**src/rtl/intr_ctrl.sv**
```systemverilog
// intr_ctrl: edge-detecting, fixed-priority interrupt controller driving INTR/INT_VEC with an ACK/DONE handshake.
// Optional build macro INTR_SYNC_EN inserts a two-flop synchronizer on irq_in ahead of edge detection.
module intr_ctrl #(
  parameter int NUM_SRC = 8,
  parameter int VEC_W   = 3
) (
  input  logic               clk,
  input  logic               rst_n,
  input  logic [NUM_SRC-1:0] irq_in,
  input  logic [NUM_SRC-1:0] irq_mask,
  input  logic               int_ack,
  input  logic               int_done,
  output logic               intr,
  output logic [VEC_W-1:0]   int_vec,
  output logic               int_busy,
  output logic [NUM_SRC-1:0] irq_pend,
  output logic [NUM_SRC-1:0] irq_ovr
);

  typedef enum logic [1:0] {
    IDLE    = 2'd0,
    REQ     = 2'd1,
    SERVICE = 2'd2
  } state_t;

  state_t             state_r;
  state_t             state_nxt_s;
  logic [NUM_SRC-1:0] irq_s;
  logic [NUM_SRC-1:0] irq_prev_r;
  logic [NUM_SRC-1:0] rise_s;
  logic [NUM_SRC-1:0] elig_s;
  logic [NUM_SRC-1:0] clr_s;
  logic [VEC_W-1:0]   win_s;
  logic [VEC_W-1:0]   vec_nxt_s;
  logic               ack_clr_s;

`ifdef INTR_SYNC_EN
  logic [NUM_SRC-1:0] sync1_r;
  logic [NUM_SRC-1:0] sync2_r;

  // Two-flop synchronizer for asynchronous peripheral lines
  always_ff @(posedge clk or negedge rst_n) begin
    if (!rst_n) begin
      sync1_r <= {NUM_SRC{1'b0}};
      sync2_r <= {NUM_SRC{1'b0}};
    end else begin
      sync1_r <= irq_in;
      sync2_r <= sync1_r;
    end
  end
  assign irq_s = sync2_r;
`else
  assign irq_s = irq_in;
`endif

  assign rise_s = irq_s & ~irq_prev_r;
  assign elig_s = irq_pend & irq_mask;
  // One-hot clear of the acknowledged source; applied only on the ACK edge
  assign clr_s  = ack_clr_s ? ({{(NUM_SRC-1){1'b0}}, 1'b1} << int_vec) : {NUM_SRC{1'b0}};

  // Fixed-priority arbiter: scanning downward leaves the lowest eligible index
  always_comb begin
    win_s = {VEC_W{1'b0}};
    for (int i = NUM_SRC - 1; i >= 0; i--) begin
      win_s = elig_s[i] ? VEC_W'(i) : win_s;
    end
  end

  // Next-state, vector latch and ACK-clear decode
  always_comb begin
    state_nxt_s = state_r;
    vec_nxt_s   = int_vec;
    ack_clr_s   = 1'b0;
    case (state_r)
      IDLE: begin
        if (|elig_s) begin
          state_nxt_s = REQ;
          vec_nxt_s   = win_s;
        end else begin
          state_nxt_s = IDLE;
        end
      end
      REQ: begin
        if (int_ack) begin
          state_nxt_s = SERVICE;
          ack_clr_s   = 1'b1;
        end else begin
          state_nxt_s = REQ;
        end
      end
      SERVICE: begin
        if (int_done) begin
          state_nxt_s = IDLE;
        end else begin
          state_nxt_s = SERVICE;
        end
      end
      default: begin
        state_nxt_s = IDLE;
      end
    endcase
  end

  // State register with registered handshake outputs
  always_ff @(posedge clk or negedge rst_n) begin
    if (!rst_n) begin
      state_r  <= IDLE;
      int_vec  <= {VEC_W{1'b0}};
      intr     <= 1'b0;
      int_busy <= 1'b0;
    end else begin
      state_r  <= state_nxt_s;
      int_vec  <= vec_nxt_s;
      intr     <= (state_nxt_s == REQ);
      int_busy <= (state_nxt_s == SERVICE);
    end
  end

  // Edge history, pending and overrun; a fresh rise beats the ACK clear on pending, not on overrun
  always_ff @(posedge clk or negedge rst_n) begin
    if (!rst_n) begin
      irq_prev_r <= {NUM_SRC{1'b0}};
      irq_pend   <= {NUM_SRC{1'b0}};
      irq_ovr    <= {NUM_SRC{1'b0}};
    end else begin
      irq_prev_r <= irq_s;
      irq_pend   <= (irq_pend & ~clr_s) | rise_s;
      irq_ovr    <= (irq_ovr | (rise_s & irq_pend)) & ~clr_s;
    end
  end

endmodule
```
**config.mk**
```make
export PLATFORM = asap7
export DESIGN_NAME = intr_ctrl
export DESIGN_NICKNAME = d
export VERILOG_FILES = /design/src/rtl/intr_ctrl.sv
export SDC_FILE = /design/constraint.sdc
export NUM_CORES = 1
export LEC_CHECK = 0
export BUFFER_PORTS_ARGS = -buffer_cell BUFx2_ASAP7_75t_R
export CORE_MARGIN = 1
export CORE_UTILIZATION = 30
export CORNER = BC
export CTS_BUF_LIST = BUFx4_ASAP7_75t_R
export DETAILED_ROUTE_END_ITERATION = 7
export SETUP_SLACK_MARGIN = 40.0
export SLEW_MARGIN = 20
export SYNTH_ARGS = -nofsm -noshare
export SYNTH_HDL_FRONTEND = slang
export SYNTH_SLANG_ARGS = --single-unit
export TNS_END_PERCENT = 5
```
**constraint.sdc**
```tcl
# times in ps, capacitances in fF
create_clock -name clk -period 260 [get_ports clk]
set_input_delay 39 -clock clk [delete_from_list [all_inputs] [get_ports clk]]
set_output_delay 39 -clock clk [all_outputs]
set_load 1 [all_outputs]
```
==> flow_summary.ini, run 1 <==
[outcome]
status = finished, final reports clean

[floorplanning]
start_util_pct = 30.9
pin_count = 41
row_count = 29
core-area_um2 = 62.6
die-width_um = 10.0
die_y_um = 10.0
die_area_um2 = 100

[global_route]
grt_usage_pct = 4.80
grt_pass1_wl_um = 595
grt_max_degree = 30
grt_pass1_vias = 1367
grt_remaining_overflow = 0

[synth]
synthDistinctLibCells = 21
synth_fa_ha_area_share_pct = 0
ys_seq_elements = 29
synth_area_leaders = DFFASRHQNx1 (57%), NAND2x1 (6.3%), OA21x2 (5.3%)
synth_warnings = 1
async_reset_ff_share_pct = 100
synth_comb_area_leader = compound AO/OA/AOI/OAI gates
synth.avg_cell_area_um2 = 0.157
yosysSeqAreaShare_pct = 56.9
yosys.area.top_type = DFFASRHQNx1
synth_xor_area_share_pct = 0
yosys.area_share.simple_pct = 17.6
netlist.area_leader.share_pct = 56.9
netlist_area_um2 = 19.3
synth_compound_area_share_pct = 18.7
synth_flop_cell = DFFASRHQNx1
synthCells = 123

[cells_and_area]
drive_gt1_share_pct = 40.8
final_common_cell = BUFx2
syn2layout_area_growth_pct = 36.4
final_cell_mix = BUFx2 (48), DFFASRHQNx1 (29), TIEHIx1 (29), NAND2x1 (14), INVx1 (13)
diodes = 0
nets = 225

[power]
p_leak_nw = 13.8
power_mw = 0.663
powerDensity_nw_per_um2 = 25200
vdd_drop_max_uv = 4370

[place]
numPortBuffers = 40
dp_hpwl_um = 299
gp_congestion = 0.514

[routing]
initialDrtViolationCount = 25
drt_pass1_iterations = 3
wl_um = 355
vias_per_cell = 5.21
m2_length_um = 128
vias = 1376
post_drt_wl_per_cell_um = 1.34
route.m3.wl_um = 168
drcViolationCount = 0
dr_wl_m4_um = 35
ant_nets = 0

[clock_network]
cts_buffers = 5
cts_sinks = 29
path_clk_slew_ps = 15
cts_tree = built
cts-root-buf = BUFx4
htree_levels = 2
clock_latency_ps = 40
clockBufferDepth = 2

[timing]
rsz0062_at_grt = false
period_share_pct = 68.7
skew_ps = 2.35
report.final.slew_viol_count = 0
tightest_slew_ps = 96.1
period_minus_slack_ps = 179
slew-limit-headroom_pct = 70.0
hold_violations = 0
setup_viol = 0
max_clock_freq_ghz = 5.59
setup_tns_ps = 0

[setup_path]
path_buf_inv = 2
path_delay_family = flip-flops
r2r_start = irq_pend[2]
cpPeakStageDelay_ps = 61
critPathLaunchType = register
timing.rr.end = int_vec[0]
worstPathArrival_ps = 140
crit_chain = INVx1, BUFx2
crit_path_end_kind = output port
required_ps = 221
ff2ff_path_depth = 5
critical_path.max_fanout = 7
crit_slowest_cell = DFFASRHQNx1
r2r_slack_ps = 95
criticalPathCategory = reg2out

[hold_path]
hold_end = irq_prev_r[0]
worstHoldPathCells = 2
min_from = irq_in[0]
hold_class = in2reg

[run]
cap_violations = 0
[power by group]
group	internal, mW	switching, mW	total (mW)
logic	0.133	0.127	0.261
registers	0.236	0.0578	0.294
clock network	0.0496	0.0592	0.109
total	0.419	0.244	0.663
[registers in the layout, indices dropped and copies added (netlist names)]
| register | flops |
|---|---|
| int_busy | 1 |
| int_vec | 3 |
| intr | 1 |
| irq_ovr | 8 |
| irq_pend | 8 |
| irq_prev_r | 8 |
[cell type report]
| cell class | count | area (µm²) |
|---|---|---|
| inverter | 22 | 1.20 |
| tap | 58 | 1.69 |
| clock buffer | 5 | 0.510 |
| multi-input combinational | 70 | 7.01 |
| timing repair buffer | 48 | 3.50 |
| fill | 329 | 36.2 |
| sequential | 29 | 11.0 |
| clock inverter | 3 | 0.175 |
| tie | 29 | 1.27 |
[cell usage after synthesis, types with 3 or more instances]
cell type,n
NOR2x1,9
NAND2x1,14
OAI21x1,8
INVx2,4
OA21x2,10
AND2x2,4
AND3x1,8
AO22x2,4
AO32x1,3
INVx1,13
DFFASRHQNx1,29
AO21x1,4
INVx3,3
[repair_timing]
item / in CTS / in global routing
hold buffers: 8 / 0
setup buffers: 0 / 0
resized for setup: 0 / 0
hold endpoints to repair: 8 / 0
[per-stage QoR]
stage          hold slack [ps]  setup WS [ps]  instances  area, µm²  util [%]
5_1_grt                   8.24           74.7        264       26.3      42.1
6_report                  9.64           81.3        264       26.3      42.1
2_1_floorplan             22.1            102        151       20.5         -
3_5_place_dp              41.3           98.8        248       25.1      40.1
4_1_cts                   9.23           79.5        264       26.3      42.1
3_3_place_gp              41.3            100        248       25.1      40.1
[worst max path at each step]
| stage | startpoint | end | depth (start not counted) |
|---|---|---|---|
| 2_1_floorplan | irq_pend[0] | int_vec[0] | 5 |
| 4_1_cts | int_vec[1] | int_vec[1] | 2 |
| 5_1_grt | int_vec[1] | int_vec[1] | 2 |
| 6_report | int_vec[1] | int_vec[1] | 2 |
| 3_3_place_gp | irq_pend[0] | int_vec[0] | 5 |
| 3_5_place_dp | irq_pend[2] | int_vec[0] | 5 |
[worst register-to-register path: cells and delay by family, from the launching register on]
| kind | cells | stage delay (ps) |
|---|---|---|
| buffers and inverters | 1 | 8 |
| and+or+nand+nor | 2 | 46 |
| AOI/OAI and AO/OA | 2 | 42 |
| DFF | 1 | 55 |
[layer usage]
| layer | up-vias | track usage, % | part of all wire, % |
|---|---|---|---|
| M2 | 735 | 9.23 | 36 |
| M4 | 30 | 2.78 | 9.9 |
| M7 | - | 0 | 0 |
| M3 | 78 | 9.30 | 47 |
| M1 | 533 | - | - |
| M6 | 0 | 0 | 0 |
| M5 | 0 | 2.38 | 6.5 |
[logic make-up (layout without fill, tap and decap cells)]
family	Yosys count	in the layout
and+or+nand+nor	38	38
DFF	29	29
other	1	29
AOI/OAI and AO/OA	32	32
buffers and inverters	23	78
Power figures use the tool's default switching activity.
==> run 2: changes to the inputs <==
--- a/config.mk
+++ b/config.mk
@@ -5,6 +5,7 @@
 export SDC_FILE = /design/constraint.sdc
 export NUM_CORES = 1
 export LEC_CHECK = 0
+export ABC_AREA = 1
 export BUFFER_PORTS_ARGS = -buffer_cell BUFx2_ASAP7_75t_R
 export CORE_MARGIN = 1
 export CORE_UTILIZATION = 30
==> constraint.sdc (replaced) <==
# times in ps, capacitances in fF
create_clock -name clk -period 180 [get_ports clk]
set_input_delay 27 -clock clk [delete_from_list [all_inputs] [get_ports clk]]
set_output_delay 27 -clock clk [all_outputs]
set_load 1 [all_outputs]
==> flow_summary.ini, run 2 <==
[global_route]
grt_usage_pct = 4.83
grt_max_degree = 30
grt_pass1_vias = 1513
grt_pass1_wl_um = 682
grt_remaining_overflow = 0

[floorplanning]
start_util_pct = 30.9
die_y_um = 10.6
row_count = 31
die_area_um2 = 112
pin_count = 41
die-width_um = 10.6
core-area_um2 = 71.4

[clock_network]
cts_buffers = 5
cts_tree = built
path_clk_slew_ps = 15
htree_levels = 2
cts_sinks = 29
clock_latency_ps = 40
clockBufferDepth = 2
cts-root-buf = BUFx4

[place]
dp_hpwl_um = 319
postPlaceCellArea_um2 = 28.0
gp_congestion = 0.501
numPortBuffers = 40
place_ws_ps = 31.6

[synth]
synth_area_leaders = DFFASRHQNx1 (50%), NOR2x2 (9.9%), NAND2x1 (7.5%)
synthCells = 142
netlist.area_leader.share_pct = 49.8
netlist_area_um2 = 22.1
yosysMostFrequentCell = DFFASRHQNx1
async_reset_ff_share_pct = 100
synth_warnings = 1
ys_seq_elements = 29
yosys.area.top_type = DFFASRHQNx1
synth_flop_cell = DFFASRHQNx1
synth_common_cells = DFFASRHQNx1 (29), NAND2x1 (19), NOR2x2 (15)
yosysSeqAreaShare_pct = 49.8
synth.avg_cell_area_um2 = 0.155
synthDistinctLibCells = 18

[setup_path]
critPathLaunchType = register
required_ps = 153
critical_path.max_fanout = 3
r2r_start = int_busy
ff2ff_path_depth = 6
r2r_slack_ps = 34
timing.rr.end = irq_pend[2]
criticalPathCategory = reg2out
crit_path_end_kind = output port
worstPathArrival_ps = 121

[timing]
report.final.slew_viol_count = 0
period_minus_slack_ps = 148
tightest_slew_ps = 94.6
post-route-worst-setup-slack_ps = 32.2
period_share_pct = 82.1
setup_tns_ps = 0
rsz0062_at_grt = true
max_clock_freq_ghz = 6.77
slew-limit-headroom_pct = 70.4
hold_violations = 0
setup_viol = 0
skew_ps = 2.21

[cells_and_area]
final_cell_mix = BUFx2 (54), DFFASRHQNx1 (29), TIEHIx1 (29), NAND2x1 (19), NOR2x2 (15)
final_common_cell = BUFx2
diodes = 0
nets = 264
final_area_um2 = 30.9
drive_gt1_share_pct = 51.8
fillers = 407
syn2layout_area_growth_pct = 39.8
reg.largest.list = irq_ovr (8), irq_pend (8), irq_prev_r (8)
finalCoreUtilization_pct = 43.2

[routing]
wl_um = 400
vias_per_cell = 4.88
initialDrtViolationCount = 29
drcViolationCount = 0
vias = 1499
ant_nets = 0
post_drt_wl_per_cell_um = 1.30
drt_pass1_iterations = 2

[run]
cap_violations = 0

[power]
vdd_drop_max_uv = 5490
p_leak_nw = 17.6
powerDensity_nw_per_um2 = 32100

[hold_path]
hold_class = in2async

[outcome]
status = finished, final reports clean
==> run 2: cell types whose count changed after synthesis, moves of 5 or more <==
cell / change
AND3x1: -8
AND3x2: +8
NAND2x1: +5
NAND2x2: +5
NOR2x2: +15
OAI21x1: +5
==> run 2: how the worst max path moves through the flow <==
| stage | startpoint | end | depth (start not counted) |
|---|---|---|---|
| floorplan | irq_pend[4] | int_vec[1] | 6 |
| global placement | irq_pend[4] | int_vec[1] | 6 |
| detailed placement | irq_pend[4] | int_vec[1] | 6 |
| CTS | irq_pend[1] | irq_pend[1] | 2 |
| global route | irq_pend[4] | irq_pend[4] | 2 |
| finish | irq_pend[1] | irq_pend[1] | 2 |
==> run 2: logic make-up (layout without fill, tap and decap cells) <==
logic type	count (synthesis)	count (layout)	synth area share, %
simple gates	54	54	27.5
compound gates	30	30	15.6
flops	29	29	49.8
buf+inv	28	103	6.94
other cells	1	29	0.198
==> run 2: routing by layer <==
layer | wire, µm | up-vias | track usage (%)
M1 | - | 613 | -
M2 | 164 | 808 | 10.1
M3 | 189 | 56 | 9.39
M4 | 31 | 22 | 2.41
M5 | 15 | 0 | 1.79
M6 | 0 | 0 | 0
M7 | 0 | - | 0
==> run 2: final cells by class <==
class,count,area [µm²],share of cell area [%]
flip-flops and latches,29,11.0,35.6
clock buffers,5,0.510,1.65
clock inverters,3,0.175,0.567
inverters,28,1.53,4.96
well taps,62,1.81,5.86
repair buffers,67,5.07,16.4
tie cells,29,1.27,4.11
multi-input cells,84,9.51,30.8
==> run 2: report_power, final <==
group / internal (mW) / switching, mW / leakage [nW]
combinational: 0.213 / 0.244 / 13.5
sequential: 0.314 / 0.0613 / 3.59
clock: 0.0716 / 0.0853 / 0.478
==> run 2: worst max-delay path, cell delays in order, from the launching register on <==
cell and delay [ps]:
DFFASRHQNx1 54, INVx2 12, BUFx3 14
==> run 2: timing repair <==
| action | in CTS | in global routing |
|---|---|---|
| hold buffers | 17 | 0 |
| hold endpoints to repair | 9 | 0 |
| setup endpoints to repair | 33 | 33 |
| setup buffers | 9 | 1 |
| resized for setup | 2 | 1 |
==> run 2: through the flow <==
step | power (mW) | hold WS [ps] | std cells
global route | 1.03 | 1.15 | 307
finish | 0.989 | 0.216 | 307
global placement | 0.789 | 29.4 | 272
detailed placement | 0.791 | 29.4 | 272
CTS | 0.997 | 1.33 | 306
floorplan | 0.680 | 10.1 | 170
==> run 3: changes to the inputs <==
==> constraint.sdc (replaced) <==
# times in ps, capacitances in fF
create_clock -name clk -period 130 [get_ports clk]
set_input_delay 19.5 -clock clk [delete_from_list [all_inputs] [get_ports clk]]
set_output_delay 19.5 -clock clk [all_outputs]
set_load 1 [all_outputs]
==> flow_summary.ini, run 3 (synthesized netlist as in run 2, its figures left out) <==
[global_route]
grt_remaining_overflow = 0
grt_max_degree = 30
grt_pass1_wl_um = 699
grt_pass1_vias = 1584
grt_usage_pct = 5.06

[floorplanning]
core-area_um2 = 71.4
start_util_pct = 30.9
row_count = 31
die-width_um = 10.6
die_area_um2 = 112
pin_count = 41
die_y_um = 10.6

[setup_path]
criticalPathCategory = reg2out
worstPathArrival_ps = 132
r2r_start = irq_pend[1]
ff2ff_path_depth = 7
crit_path_end_kind = output port
crit_top_cell = BUFx3
timing.rr.end = int_vec[1]
cpPeakStageDelay_ps = 54
crit_chain = INVx3, BUFx3, BUFx3
critical_path.max_fanout = 3
path_delay_family = flip-flops
critPathLaunchType = register
path_buf_inv = 3
required_ps = 111
crit_slowest_cell = DFFASRHQNx1
r2r_slack_ps = -14

[place]
gp_congestion = 0.513
dp_hpwl_um = 327
numPortBuffers = 40
place_ws_ps = -10.3

[power]
p_leak_nw = 20.3
swShare_pct = 37.8
seqPwrFrac_pct = 33.0
combPwrFrac_pct = 52.6
p_switching_mw = 0.579
intPower_mw = 0.953
powerDensity_nw_per_um2 = 46000
vdd_drop_max_uv = 8890
clkPwrFrac_pct = 14.4
power_mw = 1.53

[routing]
wl_um = 411
post_drt_wl_per_cell_um = 1.24
vias = 1573
vias_per_cell = 4.75
drt_pass1_iterations = 2
initialDrtViolationCount = 8
ant_nets = 0
drcViolationCount = 0

[clock_network]
htree_levels = 2
cts_buffers = 5
clock_latency_ps = 40
clockBufferDepth = 2
cts_tree = built
cts_sinks = 29
cts-root-buf = BUFx4
path_clk_slew_ps = 15

[cells_and_area]
drive_gt1_share_pct = 57.6
syn2layout_area_growth_pct = 50.7
nets = 288
reg.largest.list = irq_ovr (8), irq_pend (8), irq_prev_r (8)
final_cell_mix = BUFx3 (51), BUFx2 (40), DFFASRHQNx1 (29), TIEHIx1 (29), NAND2x1 (18)
final_common_cell = BUFx3
diodes = 0

[run]
cap_violations = 0

[outcome]
violations = setup timing
status = finished, violations left

[hold_path]
worstHoldPathCells = 3
hold_class = in2reg
min_from = irq_in[3]
hold_end = irq_prev_r[3]

[timing]
hold_violations = 0
period_minus_slack_ps = 152
setup_viol = 32
skew_ps = 2.29
tightest_slew_ps = 96.2
slew-limit-headroom_pct = 69.9
post-route-worst-setup-slack_ps = -21.6
rsz0062_at_grt = true
report.final.slew_viol_count = 0
setup_tns_ps = -286
max_clock_freq_ghz = 6.60
period_share_pct = 117
==> run 3: timing repair <==
item / CTS / global route
endpoints found under the hold margin: 47 / 0
hold buffers: 20 / 0
setup buffers: 6 / 2
pin swaps: 5 / 0
resized for setup: 24 / 0
endpoints found under the setup margin: 42 / 42
cloned: 0 / 0
==> run 3: power by group through the flow <==
stage | clock network, mW | registers, mW | logic (mW)
finish | 0.220 | 0.506 | 0.806
global route | 0.234 | 0.511 | 0.845
CTS | 0.226 | 0.511 | 0.792
detailed placement | 0 | 0.540 | 0.677
global placement | 0 | 0.540 | 0.675
floorplan | 0 | 0.546 | 0.395
==> run 3: final cells by class <==
cell class | count | area (µm²)
Inverter | 28 | 1.57
Tie cell | 29 | 1.27
Tap cell | 62 | 1.81
Multi-Input combinational cell | 84 | 9.56
Clock buffer | 5 | 0.510
Timing Repair Buffer | 91 | 7.38
Clock inverter | 3 | 0.175
Fill cell | 388 | 38.1
Sequential cell | 29 | 11.0
==> run 3: tightest hold or removal path: cells and delay by family <==
kind     cells  cell delay (ps)
buf+inv      3               36
==> run 3: worst max path at each step <==
stage	cells past startpoint	endpoint	slack (ps)	startpoint
after floorplan	6	int_vec[1]	-11	irq_pend[4]
after global placement	7	int_vec[0]	-12	irq_pend[0]
after detailed placement	7	int_vec[0]	-10	irq_pend[0]
after CTS	3	irq_pend[0]	-23	irq_pend[0]
after global routing	3	irq_pend[0]	-25	irq_pend[0]
final	3	irq_pend[0]	-22	irq_pend[0]
==> run 3: routing by layer <==
layer | wire, µm | vias up | part of all wire [%] | track usage, %
M1 | - | 661 | - | -
M2 | 159 | 824 | 39 | 10.6
M3 | 196 | 64 | 48 | 9.84
M4 | 39 | 24 | 9.5 | 2.19
M5 | 14 | 0 | 3.4 | 2.13
M6 | 0 | 0 | 0 | 0
M7 | 0 | - | 0 | 0
==> run 3: metrics by stage <==
| stage | cell area (µm²) | util [%] | hold slack [ps] | std cells |
|---|---|---|---|---|
| after floorplan | 23.3 | - | 2.60 | 170 |
| after global placement | 30.0 | 42.1 | 21.9 | 295 |
| after detailed placement | 30.0 | 42.1 | 22.0 | 295 |
| after CTS | 33.1 | 46.3 | 1.35 | 329 |
| after global routing | 33.3 | 46.6 | 1.05 | 331 |
| final | 33.3 | 46.6 | 2.22 | 331 |
